### config.mk
export PLATFORM = asap7
export DESIGN_NAME = split_12_witness_gen
export DESIGN_NICKNAME = d
export VERILOG_FILES = /design/src/rtl/split12_gen_pkg.sv /design/src/rtl/split12_pred.sv /design/src/rtl/split_12_witness_gen.sv
export SDC_FILE = /design/constraint.sdc
export NUM_CORES = 1
export LEC_CHECK = 0
export BUFFER_PORTS_ARGS = -buffer_cell BUFx4_ASAP7_75t_R
export CAP_MARGIN = 20
export CORE_MARGIN = 0.75
export CORE_UTILIZATION = 45
export CORNER = WC
export CTS_BUF_LIST = BUFx4_ASAP7_75t_R BUFx8_ASAP7_75t_R
export DETAILED_ROUTE_END_ITERATION = 16
export PLACE_DENSITY_LB_ADDON = 0.05
export SETUP_SLACK_MARGIN = 30.0
export SYNTH_ARGS = -nofsm -noshare
export SYNTH_HDL_FRONTEND = slang
export SYNTH_HIERARCHICAL = 1
export SYNTH_MINIMUM_KEEP_SIZE = 0
export SYNTH_SLANG_ARGS = --single-unit
export TNS_END_PERCENT = 20
### constraint.sdc
# times in ps, capacitances in fF
create_clock -name clk -period 760 [get_ports clk]
set_clock_uncertainty 10 [all_clocks]
set_input_delay 228 -clock clk [delete_from_list [all_inputs] [get_ports clk]]
set_output_delay 228 -clock clk [all_outputs]
set_load 2 [all_outputs]
### src/rtl/split12_gen_pkg.sv
// +----------------------------------------------------------------------+
// | split12_gen_pkg : shared widths, FSM states and constants for the    |
// |                   split_12 witness generator.                        |
// | Revision: 1.0                                                        |
// +----------------------------------------------------------------------+
`default_nettype none

package split12_gen_pkg;

    localparam int V12_W  = 14;
    localparam int V144_W = 16;
    localparam int CAND_W = 30;

    localparam logic [V144_W-1:0] C85_MASK = 16'h8622;

    typedef enum logic [1:0] {
        IDLE   = 2'd0,
        SEARCH = 2'd1,
        HOLD   = 2'd2
    } state_t;

endpackage

`default_nettype wire

### src/rtl/split12_pred.sv
// +----------------------------------------------------------------------+
// | split12_pred : combinational split_12 predicate (c31 & c40 & c52 &   |
// |                c85) over one (var_12, var_144) candidate.            |
// | Revision: 1.0                                                        |
// +----------------------------------------------------------------------+
`default_nettype none

module split12_pred
    import split12_gen_pkg::*;
(
    input  logic [V12_W-1:0]  var_12_i,
    input  logic [V144_W-1:0] var_144_i,
    output logic              hit_o
);

    logic c31;
    logic c40;
    logic c52;
    logic c85;

    assign c31 = (var_12_i == '0);
    assign c40 = (var_144_i == '0);
    // Both sides widened to 16 bits so the comparison matches the checker exactly.
    assign c52 = ({{(V144_W-1){1'b0}}, !var_144_i} != {{(V144_W-V12_W){1'b0}}, var_12_i});
    assign c85 = |((var_144_i << 6) | C85_MASK);

    assign hit_o = c31 & c52 & c40 & c85;

endmodule

`default_nettype wire

### src/rtl/split_12_witness_gen.sv
// +----------------------------------------------------------------------+
// | split_12_witness_gen : walks candidates from a seed, one per clock,  |
// |   and emits the first split_12 witness or pulses fail. Optional      |
// |   macro SPLIT12_GEN_STATS_EN adds the tries_o evaluation counter.    |
// | Revision: 1.0                                                        |
// +----------------------------------------------------------------------+
`default_nettype none

module split_12_witness_gen
    import split12_gen_pkg::*;
#(
    parameter int MAX_ITER = 1024
) (
    input  logic              clk,
    input  logic              rst,
    input  logic              start,
    input  logic [CAND_W-1:0] seed,
    output logic              busy,
    output logic              out_valid,
    input  logic              out_ready,
    output logic [V12_W-1:0]  var_12_o,
    output logic [V144_W-1:0] var_144_o,
`ifdef SPLIT12_GEN_STATS_EN
    output logic [31:0]       tries_o,
`endif
    output logic              fail
);

    localparam int ITER_W = $clog2(MAX_ITER + 1);
    localparam logic [ITER_W-1:0] LAST_ITER = ITER_W'(MAX_ITER - 1);

    state_t              state_q;
    logic [CAND_W-1:0]   cand_q;
    logic [CAND_W-1:0]   cand_d;
    logic [ITER_W-1:0]   iter_q;
    logic                busy_q;
    logic                valid_q;
    logic                fail_q;
    logic [V12_W-1:0]    var_12_q;
    logic [V144_W-1:0]   var_144_q;
    logic                cand_hit;
`ifdef SPLIT12_GEN_STATS_EN
    logic [31:0]         tries_q;
`endif

    // Natural 30-bit wrap takes the last candidate back to zero.
    assign cand_d = cand_q + CAND_W'(1);

    split12_pred u_pred (
        .var_12_i  (cand_q[V12_W-1:0]),
        .var_144_i (cand_q[CAND_W-1:V12_W]),
        .hit_o     (cand_hit)
    );

    always_ff @(posedge clk) begin
        if (rst) begin
            state_q   <= IDLE;
            cand_q    <= '0;
            iter_q    <= '0;
            busy_q    <= 1'b0;
            valid_q   <= 1'b0;
            fail_q    <= 1'b0;
            var_12_q  <= '0;
            var_144_q <= '0;
`ifdef SPLIT12_GEN_STATS_EN
            tries_q   <= '0;
`endif
        end else begin
            fail_q <= 1'b0;
            case (state_q)
                IDLE: begin
                    if (start) begin
                        cand_q  <= seed;
                        iter_q  <= '0;
                        busy_q  <= 1'b1;
                        state_q <= SEARCH;
`ifdef SPLIT12_GEN_STATS_EN
                        tries_q <= '0;
`endif
                    end
                end
                SEARCH: begin
`ifdef SPLIT12_GEN_STATS_EN
                    tries_q <= tries_q + 32'd1;
`endif
                    // A hit on the final budgeted candidate still wins over failure.
                    if (cand_hit) begin
                        var_12_q  <= cand_q[V12_W-1:0];
                        var_144_q <= cand_q[CAND_W-1:V12_W];
                        valid_q   <= 1'b1;
                        state_q   <= HOLD;
                    end else if (iter_q == LAST_ITER) begin
                        fail_q  <= 1'b1;
                        busy_q  <= 1'b0;
                        state_q <= IDLE;
                    end else begin
                        cand_q <= cand_d;
                        iter_q <= iter_q + ITER_W'(1);
                    end
                end
                HOLD: begin
                    if (valid_q && out_ready) begin
                        valid_q <= 1'b0;
                        busy_q  <= 1'b0;
                        state_q <= IDLE;
                    end
                end
                default: begin
                    state_q <= IDLE;
                end
            endcase
        end
    end

    assign busy      = busy_q;
    assign out_valid = valid_q;
    assign fail      = fail_q;
    assign var_12_o  = var_12_q;
    assign var_144_o = var_144_q;
`ifdef SPLIT12_GEN_STATS_EN
    assign tries_o   = tries_q;
`endif

endmodule

`default_nettype wire

=== Word level (Yosys, flattened, before mapping) ===
Index checks and enable logic that the tools add are counted.

* $add $sub $neg: 2
* Eq/ne operators: 11
* Muxes and demuxes: 21
* Bitwise gates (word level): 3
* Reductions and logical operators: 13

{| class="wikitable"
|+ Operator list
! operator !! number
|-
| two-way mux 30 bit || 3
|-
| one-hot mux 30 bit (2 select lines) || 1
|-
| two-way mux 11 bit || 3
|-
| adder 30 x 1 -> 30 bit, second input constant || 1
|-
| one-hot mux 11 bit (2 select lines) || 1
|-
| logical NOT 16 bit || 1
|-
| logical NOT 14 bit || 1
|-
| inequality test 1 x 14 -> 1 bit || 1
|-
| adder 11 x 1 -> 11 bit, second input constant || 1
|-
| == test 11 x 10 -> 1 bit, second input constant || 1
|-
| inequality test 2 bit, second input constant || 5
|-
| two-way mux 2 bit || 4
|-
| two-way mux 1 bit || 6
|-
| one-hot mux 2 bit (3 select lines) || 1
|-
| AND reduction 3 bit || 2
|-
| AND reduction 5 bit || 1
|-
| AND reduction 4 bit || 1
|-
| nonzero test 2 bit || 2
|-
| inequality test 3 x 2 -> 1 bit, second input constant || 1
|-
| one-hot mux 1 bit (3 select lines) || 1
|-
| nonzero test 3 bit || 1
|-
| OR reduction 3 bit || 1
|-
| bitwise AND 1 bit || 2
|-
| == test 2 x 1 -> 1 bit, second input constant || 1
|-
| other kinds (7) || 7
|}

* Register bits after elaboration: 76
* Input port bits: 34
* Output and inout port bits: 33
* Logic and storage cells: 58

=== Longest topological paths before layout ===
Gate-level depths: netlist (run 1).

* Word-level depth: 6
* Gate-level depth with buffers: 12
* Gate-level depth less buffers: 9

=== Hierarchy ===
Netlist (run 1), hierarchy kept.

{| class="wikitable"
|+ By module, submodules not included
! module !! times used !! cells an instance !! area an instance (µm²) !! sequential area each (µm²)
|-
| split_12_witness_gen || 1 || 558 || 64.414 || 22.162
|-
| split12_pred || 1 || 10 || 1.094 || 0.000
|}

=== Least setup slack after synthesis (run 1) ===
Ideal clock, no wire load.

* Path type: reg-to-reg
* From: reg cand_q[13]
* To: reg cand_q[19]
* Library setup time: 28.8 ps
* Data arrival time: 543.5 ps
* Data required time: 721.2 ps
* Setup slack: 177.7 ps
* Stages on the path, launching flop included: 11
* Path buffers: 2
* Period minus slack after synthesis: 582.3 ps
* Cell sequence: DFFHQNx1 -> INVx1 -> OR4x1 -> OR5x1 -> NOR3x1 -> NOR2x1 -> OA21x2 -> OAI21x1 -> BUFx3 -> BUFx3 -> OA31x2

* Cells in the longest elaborated chain, start to end: 5
* Elaborated cells between the ends (all ways): 10
* Those cells by class: add/sub (1); eq/ne (2); mux (3); bitwise (2); reduce/logical (2)

{| class="wikitable"
|+ RTL lines
! element !! line !! source
|-
| start, declared || split_12_witness_gen.sv:33 || <nowiki>logic [CAND_W-1:0] cand_q;</nowiki>
|-
| start signal, assigned || split_12_witness_gen.sv:97 || <nowiki>cand_q <= cand_d;</nowiki>
|-
| inequality test 1 x 14 -> 1 bit or logical NOT 14 bit (tied branches) || split12_pred.sv:24, split12_pred.sv:21 ||
|-
| bitwise AND 1 bit * (2 in a row) || split12_pred.sv:27 || <nowiki>assign hit_o = c31 & c52 & c40 & c85;</nowiki>
|-
| named net cand_hit || split_12_witness_gen.sv:41 || <nowiki>logic cand_hit;</nowiki>
|-
| inequality test 2 bit (no line) * || -- ||
|-
| AND reduction 4 bit (no line) * || -- ||
|}

Mark *: on every way through the listed nets, which the timed path passes. The rest lies on a longest branch. The select of a mux whose other input is x is not followed.
A chain may end at the register's enable or synchronous reset.

=== Worst setup path in the final report (run 1) ===
* From: reg cand_q[18]
* To: reg cand_q[0]

* Cells in the longest elaborated chain, start to end: 6

{| class="wikitable"
|+ RTL lines
! element !! line !! source
|-
| logical NOT 16 bit * || split12_pred.sv:22, split12_pred.sv:24 ||
|-
| inequality test 1 x 14 -> 1 bit || split12_pred.sv:24 || <nowiki>assign c52 = ({{(V144_W-1){1'b0}}, !var_144_i} != {{(V144_W-V12_W){1'b0}}, var_12_i});</nowiki>
|-
| bitwise AND 1 bit || split12_pred.sv:27 ||
|-
| bitwise AND 1 bit * || split12_pred.sv:27 ||
|-
| named net cand_hit || split_12_witness_gen.sv:41 ||
|-
| inequality test 2 bit (no line) * || -- ||
|-
| AND reduction 4 bit (no line) * || -- ||
|}

Mark *: on every way through the listed nets, which the timed path passes. The rest lies on a longest branch.

==> results of run 1 <==
[registers in the layout, indices dropped and copies added (netlist names)]
name and flops:
cand_q 30, var_144_o 16, var_12_o 14, iter_q 11
state_q 2, busy 1, fail 1, out_valid 1
[area by class of cell]
type,count,area [sq um]
timing repair buffer,82,8.02
inverter,80,3.51
tap,88,2.57
fill,804,71.7
clock inverter,2,0.131
multi-input combinational,331,33.6
sequential,76,22.2
clock buffer,13,1.40
[synth_stat cells, types with 11 or more instances]
cell type and count:
OA21x2 12, OR4x1 28, NAND2x1 59, BUFx3 11, OAI21x1 13, DFFHQNx1 76, BUFx2 67, OA211x2 36
INVx1 80, OR3x1 26, OR5x1 12, AOI21x1 20, OR2x2 12, AO21x1 48, NOR2x1 11
[metal layers]
metal	global-route usage, %	routed length (um)	share of wire [%]
M2	23.9	608	41
M3	19.9	701	47
M4	2.34	118	8.0
M5	3.26	51	3.4
M6	0	0	0
M7	0	0	0
[per-stage QoR]
stage                     utilization [%]  setup WS (ps)  hold WS (ps)  power [W]
after floorplan                         -            178          62.7   0.000143
after global placement               48.8            111          65.3   0.000150
after detailed placement             48.8           98.2          65.7   0.000151
after CTS                            49.9           92.6          66.6   0.000206
after global routing                 49.9           67.8          71.0   0.000211
final                                49.9           90.4          65.6   0.000204
[worst paths after layout]
path                      startpoint                       to  slack, ps  cells after the start
max          cand_q[18]$_SDFFE_PP0P_   cand_q[0]$_SDFFE_PP0P_         90                     10
min          iter_q[10]$_SDFFE_PP0P_  iter_q[10]$_SDFFE_PP0P_         66                      1
max reg2reg  cand_q[18]$_SDFFE_PP0P_   cand_q[0]$_SDFFE_PP0P_         90                     10
min reg2reg  iter_q[10]$_SDFFE_PP0P_  iter_q[10]$_SDFFE_PP0P_         66                      1
[worst max-delay path, cell delays in order, from the launching register on]
cell,delay [ps]
DFFHQNx1,103
INVx1,34
OR4x1,61
OR5x1,82
NOR3x1,52
NOR2x1,33
OA21x2,45
OAI21x1,46
BUFx2,92
OR2x2,48
OA211x2,37
[kinds of logic after synthesis]
logic type | after synthesis | share of synthesized area (%)
compound gates | 151 | 25.4
buf+inv | 161 | 14.9
flops | 76 | 33.8
simple gates | 180 | 25.9
[power breakdown]
part	total (W)	internal (W)	switching, W	leakage [nW]
Combinational	0.0000430	0.0000194	0.0000229	680
Clock	0.0000570	0.0000262	0.0000307	24.9
Sequential	0.000104	0.0000992	0.00000482	198
Total	0.000204	0.000145	0.0000584	903
==> results.toml, run 1 <==
[sta]
period_share_pct = 88.1
slew_headroom_pct = 23.3
min_period_ps = 670
slew_viol_final = 0
tns_ps = 0
rsz0062_at_grt = "no"
hold_viol = 0
clock.fmax_mhz = 1490
worstMarginPinSlew_ps = 245
setup_viol = 0

[grt]
grt_max_degree = 62
grt_use_total_pct = 10.1
grt_pass1_vias = 4634
grt_pass1_wl_um = 2310
grt_overflow = 0

[clocking]
ctsHoldBuffers = 0
tritoncts = "done"
cts_resized = 0
cts-root-to-sink-buffers = 2
clock_latency_ps = 93
clk_pin_slew_worst_paths_ps = 35
cts_num_sinks = 76
h-tree-depth = 3
cts_buffers = 9
cts_root_buffer = "BUFx4"
cts_post_setup_buffers_inserted = 0

[synth]
ys_async_sr_fraction_pct = 0
synth_ff_type = "DFFHQNx1"
synth_top_area_share_pct = 33.8
yosys.area.top_type = "DFFHQNx1"
ys.warnings.count = 33
ys_seq_area_share_pct = 33.8
netlist_area_sq_um = 65.5
syn_inst = 568
synth.avg_cell_area_sq_um = 0.115
synthTopCellsByArea = "DFFHQNx1 34%, NAND2x1 7.9%, BUFx2 7.5%, AO21x1 6.4%, OA211x2 6.4%"
ys_ff_latch = 76
syn_nets = 602
synth_cell_type_count = 32

[routing]
wirelength_um = 1480
first_iter_violations = 127
antenna_left = 0
post_drt_wl_per_cell_um = 2.20
vias = 5003
drtPass1Iterations = 4
drc_errors = 0
vias_per_cell = 7.44

[setup_path]
worstPathArrival_ps = 731
cp.required_ps = 822
cp_max_fo = 15
setup.worst_path.end_class = "register"
crit_type = "reg2reg"
worst_setup_path_start_kind = "register"

[layout]
area_growth_syn_to_layout_pct = 8.97
layout_common_cells = "79 x INVx1, 78 x BUFx4, 76 x DFFHQNx1"
layout.nets = 614
final_layout_size_suffix_gt1_share_pct = 29.1
diodes = 0
final_common_cell = "INVx1"
final_cells = 672
post-route-cell-area_sq_um = 71.4

[floorplan]
io_pins = 67
fp.dieH_um = 13.6
dieArea_sq_um = 184
core_area_sq_um = 143
die_x_um = 13.6
num_rows = 44
initial_utilization_pct = 45.8

[place]
place_congestion = 0.582
port_buffers = 66
dp_cells = 657
dpl_cell_area_sq_um = 69.9
dp_hpwl_um = 1030

[pwr]
power_density_nw_per_um2 = 2860
leakagePower_nw = 903
ir_worst_vdd_v = 0.000789

[status]
status = "completed"

[worst_hold_path]
hold_path.class = "reg2reg"

[job]
max-cap-violations = 0
(Power assumes the default switching activity.)
==> run 2, diff against run 1 <==
REMOVE_ABC_BUFFERS = 1   (was not set)
==> results.toml, run 2 (synthesis gave the netlist of run 1 again) <==
[routing]
drtPass1Iterations = 4
dr_wl_m3_um = 682
top_layer = "M5"
first_iter_violations = 115
wirelength_um = 1430
vias = 5013
wl_m2_um = 600
antenna_left = 0
dr_wl_m4_um = 108
post_drt_wl_per_cell_um = 2.13
vias_per_cell = 7.45
drc_errors = 0

[setup_path]
crit_type = "reg2reg"
reg2reg_slack_ps = 60
worst_setup_path_start_kind = "register"
cp.required_ps = 823
timing.rr.start = "cand_q[15]$_SDFFE_PP0P_"
r2r_end = "cand_q[14]$_SDFFE_PP0P_"
startpoint = "cand_q[15]$_SDFFE_PP0P_"
worstPathArrival_ps = 764
reg2reg_depth = 10
cp_max_fo = 25
setup.worst_path.end_class = "register"

[sta]
worst_hold_slack_ps = 65.2
period_share_pct = 92.2
setup_viol = 0
min_period_ps = 700
hold_viol = 0
slew_viol_final = 0
clock.fmax_mhz = 1430
rsz0062_at_grt = "no"
slew_headroom_pct = 8.88
tns_ps = 0
worstMarginPinSlew_ps = 292

[floorplan]
fp.dieH_um = 13.6
num_rows = 44
dieArea_sq_um = 184
die_x_um = 13.6
core_area_sq_um = 143
io_pins = 67
initial_utilization_pct = 45.8

[grt]
grt_pass1_vias = 4647
grt_max_degree = 56
grt_use_total_pct = 9.82
grt_overflow = 0
grt_pass1_wl_um = 2260

[clocking]
cts_root_buffer = "BUFx4"
ctsHoldBuffers = 0
h-tree-depth = 3
clk_pin_slew_worst_paths_ps = 35
cts_resized = 0
cts_num_sinks = 76
tritoncts = "done"
cts-root-to-sink-buffers = 2
cts_buffers = 9
clock_latency_ps = 94
cts_post_setup_buffers_inserted = 0

[worst_hold_path]
worstHoldEndpoint = "iter_q[10]$_SDFFE_PP0P_"
hold_depth = 1
hold_path.startpoint = "iter_q[10]$_SDFFE_PP0P_"
hold_path.class = "reg2reg"

[layout]
diodes = 0
layout_common_cells = "79 x INVx1, 76 x DFFHQNx1, 75 x BUFx4"
post-route-cell-area_sq_um = 71.5
largest_reg_flops = 30
final_common_cell = "INVx1"
area_growth_syn_to_layout_pct = 9.17
final_layout_size_suffix_gt1_share_pct = 29.2
top_register = "cand_q"
layout.nets = 616

[place]
dp_hpwl_um = 978
place_congestion = 0.545
port_buffers = 66
dpl_cell_area_sq_um = 70.0

[pwr]
ir_worst_vdd_v = 0.000945
leakagePower_nw = 905
power_density_nw_per_um2 = 2880

[job]
max-cap-violations = 0

[status]
status = "completed"
[run 2: cell count changes in the layout (fill, tap and decap cells not counted), sizes merged]
cell,before,now
BUF,95,96
[run 2: worst max-delay path by stage]
stage                          endpoint  cells past startpoint  slack [ps]
4_1_cts         cand_q[14]$_SDFFE_PP0P_                     10          62
3_5_place_dp    cand_q[12]$_SDFFE_PP0P_                     10          65
5_1_grt         cand_q[14]$_SDFFE_PP0P_                     10          36
2_1_floorplan  var_12_o[0]$_SDFFE_PP0P_                      6         -29
3_3_place_gp    cand_q[12]$_SDFFE_PP0P_                     10          75
6_report        cand_q[14]$_SDFFE_PP0P_                     10          60
[run 2: metal layers]
metal / track usage (%) / up-vias
M7: 0 / -
M6: 0 / 0
M5: 3.19 / 0
M4: 2.23 / 52
M3: 18.9 / 283
M2: 23.6 / 2726
M1: - / 1952
[run 2: where the power goes]
group	internal [W]	total, W	switching (W)
clock network	0.0000275	0.0000589	0.0000313
logic	0.0000194	0.0000426	0.0000226
registers	0.0000992	0.000104	0.00000488
[run 2: metrics by stage]
stage	setup WS (ps)	util, %	instances	total power [W]
detailed placement	64.6	48.9	659	0.000150
finish	59.5	50.0	673	0.000206
global placement	75.2	48.9	659	0.000150
floorplan	-29.3	-	487	0.000138
CTS	62.4	50.0	673	0.000206
global route	36.4	50.0	673	0.000212
[run 2: critical path: stages, from the launching register on]
cell and delay, ps:
DFFHQNx1 109, INVx1 42, OR4x1 58, OR5x1 81
NOR3x1 46, NOR2x1 33, OA21x2 50, OAI21x1 71
BUFx2 103, AO21x1 36, AO32x1 35
[run 2: final cells by class]
cell class / instances / area [sq um]
Timing Repair Buffer: 84 / 8.12
Tap cell: 88 / 2.57
Fill cell: 844 / 71.5
Clock buffer: 12 / 1.44
Sequential cell: 76 / 22.2
Inverter: 80 / 3.51
Multi-Input combinational cell: 331 / 33.6
Clock inverter: 2 / 0.117
==> run 3, diff against run 2 <==
CELL_PAD_IN_SITES_DETAIL_PLACEMENT = 0   (was not set)
CELL_PAD_IN_SITES_GLOBAL_PLACEMENT = 2   (was not set)
CORE_UTILIZATION = 38   (was 45)
MAX_ROUTING_LAYER = M5   (was not set)
==> results.toml, run 3 (synthesis gave the netlist of run 1 again) <==
[setup_path]
cp-endpoint = "cand_q[0]$_SDFFE_PP0P_"
reg2reg_slack_ps = 66
path_cells = "INVx1, OR4x1, OR5x1, NOR3x1, NOR2x1, OA21x2, OAI21x1, BUFx3, OR2x2, OA211x2"
cp.required_ps = 824
timing.rr.start = "cand_q[13]$_SDFFE_PP0P_"
cpLargestDelayFamily = "simple AND/OR/NAND/NOR gates"
setup.worst_path.end_class = "register"
path_depth = 10
r2r_end = "cand_q[0]$_SDFFE_PP0P_"
reg2reg_depth = 10
cpPeakStageDelay_ps = 113
crit_type = "reg2reg"
cp_max_fo = 16
path_buf_inv = 2
crit_path_top_delay_cell = "DFFHQNx1"
worstPathArrival_ps = 758
startpoint = "cand_q[13]$_SDFFE_PP0P_"
worst_setup_path_start_kind = "register"

[routing]
dr_wl_m4_um = 81
vias = 4923
wl_m2_um = 680
post_drt_wl_per_cell_um = 2.26
vias_per_cell = 7.28
antenna_left = 0
dr_wl_m3_um = 716
drc_errors = 0
first_iter_violations = 101
drtPass1Iterations = 3
wirelength_um = 1530

[pwr]
switching_power_w = 0.0000633
pwr-share-seq_pct = 51.3
p_comb_share_pct = 20.1
ir_worst_vdd_v = 0.000787
power_density_nw_per_um2 = 2870
pwr-share-clk_pct = 28.6
swShare_pct = 30.9
power.total_w = 0.000205
p_int_w = 0.000141
leakagePower_nw = 898

[layout]
final_layout_size_suffix_gt1_share_pct = 28.6
post-route-cell-area_sq_um = 71.3
final_common_cell = "INVx1"
diodes = 0
area_growth_syn_to_layout_pct = 8.84
top_register = "cand_q"
layout.nets = 609
layout_common_cells = "79 x INVx1, 76 x DFFHQNx1, 75 x BUFx4"
largest_reg_flops = 30

[grt]
grt_max_degree = 56
grt_pass1_vias = 4707
grt_overflow = 0
grt_use_total_pct = 11.7
grt_pass1_wl_um = 2400

[place]
dpl_cell_area_sq_um = 69.7
port_buffers = 66
place_congestion = 0.583
dpl_worst_slack_ps = 74.4
dp_hpwl_um = 1040

[sta]
slew_headroom_pct = 24.2
min_period_ps = 694
fin_ws_ps = 65.8
rsz0062_at_grt = "no"
hold_viol = 0
slew_viol_final = 0
clock.fmax_mhz = 1440
setup_viol = 0
period_share_pct = 91.3
worstMarginPinSlew_ps = 242
tns_ps = 0

[clocking]
ctsHoldBuffers = 0
cts_num_sinks = 76
h-tree-depth = 3
cts_root_buffer = "BUFx4"
cts-root-to-sink-buffers = 2
cts_post_setup_buffers_inserted = 0
clock_latency_ps = 95
cts_resized = 0
tritoncts = "done"
clk_pin_slew_worst_paths_ps = 38
cts_buffers = 9

[floorplan]
io_pins = 67
initial_utilization_pct = 38.5
die_x_um = 14.6
core_area_sq_um = 170
dieArea_sq_um = 214
fp.dieH_um = 14.6
num_rows = 48

[job]
max-cap-violations = 0

[status]
status = "completed"

[worst_hold_path]
hold_path.class = "reg2reg"
-- run 3: cell types whose count changed in the layout (fill, tap and decap cells not counted), sizes merged --
| cell | previous run | this run |
|---|---|---|
| BUF | 96 | 87 |
| INV | 82 | 86 |
-- run 3: area by class of cell --
class / instances / area [sq um]
Fill cell: 921 / 98.8
Multi-Input combinational cell: 331 / 33.6
Sequential cell: 76 / 22.2
Timing Repair Buffer: 77 / 7.67
Inverter: 80 / 3.51
Tap cell: 96 / 2.80
Clock buffer: 10 / 1.09
Clock inverter: 6 / 0.467
-- run 3: how the worst min path moves through the flow --
stage / from / endpoint / slack (ps) / cells past startpoint
2_1_floorplan: iter_q[6]$_SDFFE_PP0P_ / iter_q[6]$_SDFFE_PP0P_ / 63 / 1
6_report: iter_q[10]$_SDFFE_PP0P_ / iter_q[10]$_SDFFE_PP0P_ / 65 / 1
3_5_place_dp: iter_q[10]$_SDFFE_PP0P_ / iter_q[10]$_SDFFE_PP0P_ / 66 / 1
4_1_cts: iter_q[10]$_SDFFE_PP0P_ / iter_q[10]$_SDFFE_PP0P_ / 66 / 1
5_1_grt: iter_q[6]$_SDFFE_PP0P_ / iter_q[6]$_SDFFE_PP0P_ / 69 / 1
3_3_place_gp: iter_q[10]$_SDFFE_PP0P_ / iter_q[10]$_SDFFE_PP0P_ / 65 / 1
-- run 3: metrics by stage --
step	instances	hold slack [ps]	util, %
6_report	676	64.6	41.9
3_3_place_gp	660	65.2	41.0
2_1_floorplan	487	62.7	-
5_1_grt	676	68.8	41.9
4_1_cts	676	65.9	41.9
3_5_place_dp	660	65.8	41.0
-- run 3: power by group through the flow --
stage          logic [W]  registers, W  clock network (W)
5_1_grt        0.0000435      0.000106          0.0000630
4_1_cts        0.0000413      0.000105          0.0000599
2_1_floorplan  0.0000293      0.000109                  0
3_5_place_dp   0.0000411      0.000109                  0
3_3_place_gp   0.0000411      0.000109                  0
6_report       0.0000412      0.000105          0.0000586
-- run 3: metal layers --
metal	part of all wire (%)	track usage [%]
M2	45	21.5
M3	47	17.7
M4	5.3	1.89
M5	3.2	2.91
M6	0	-
M7	0	-
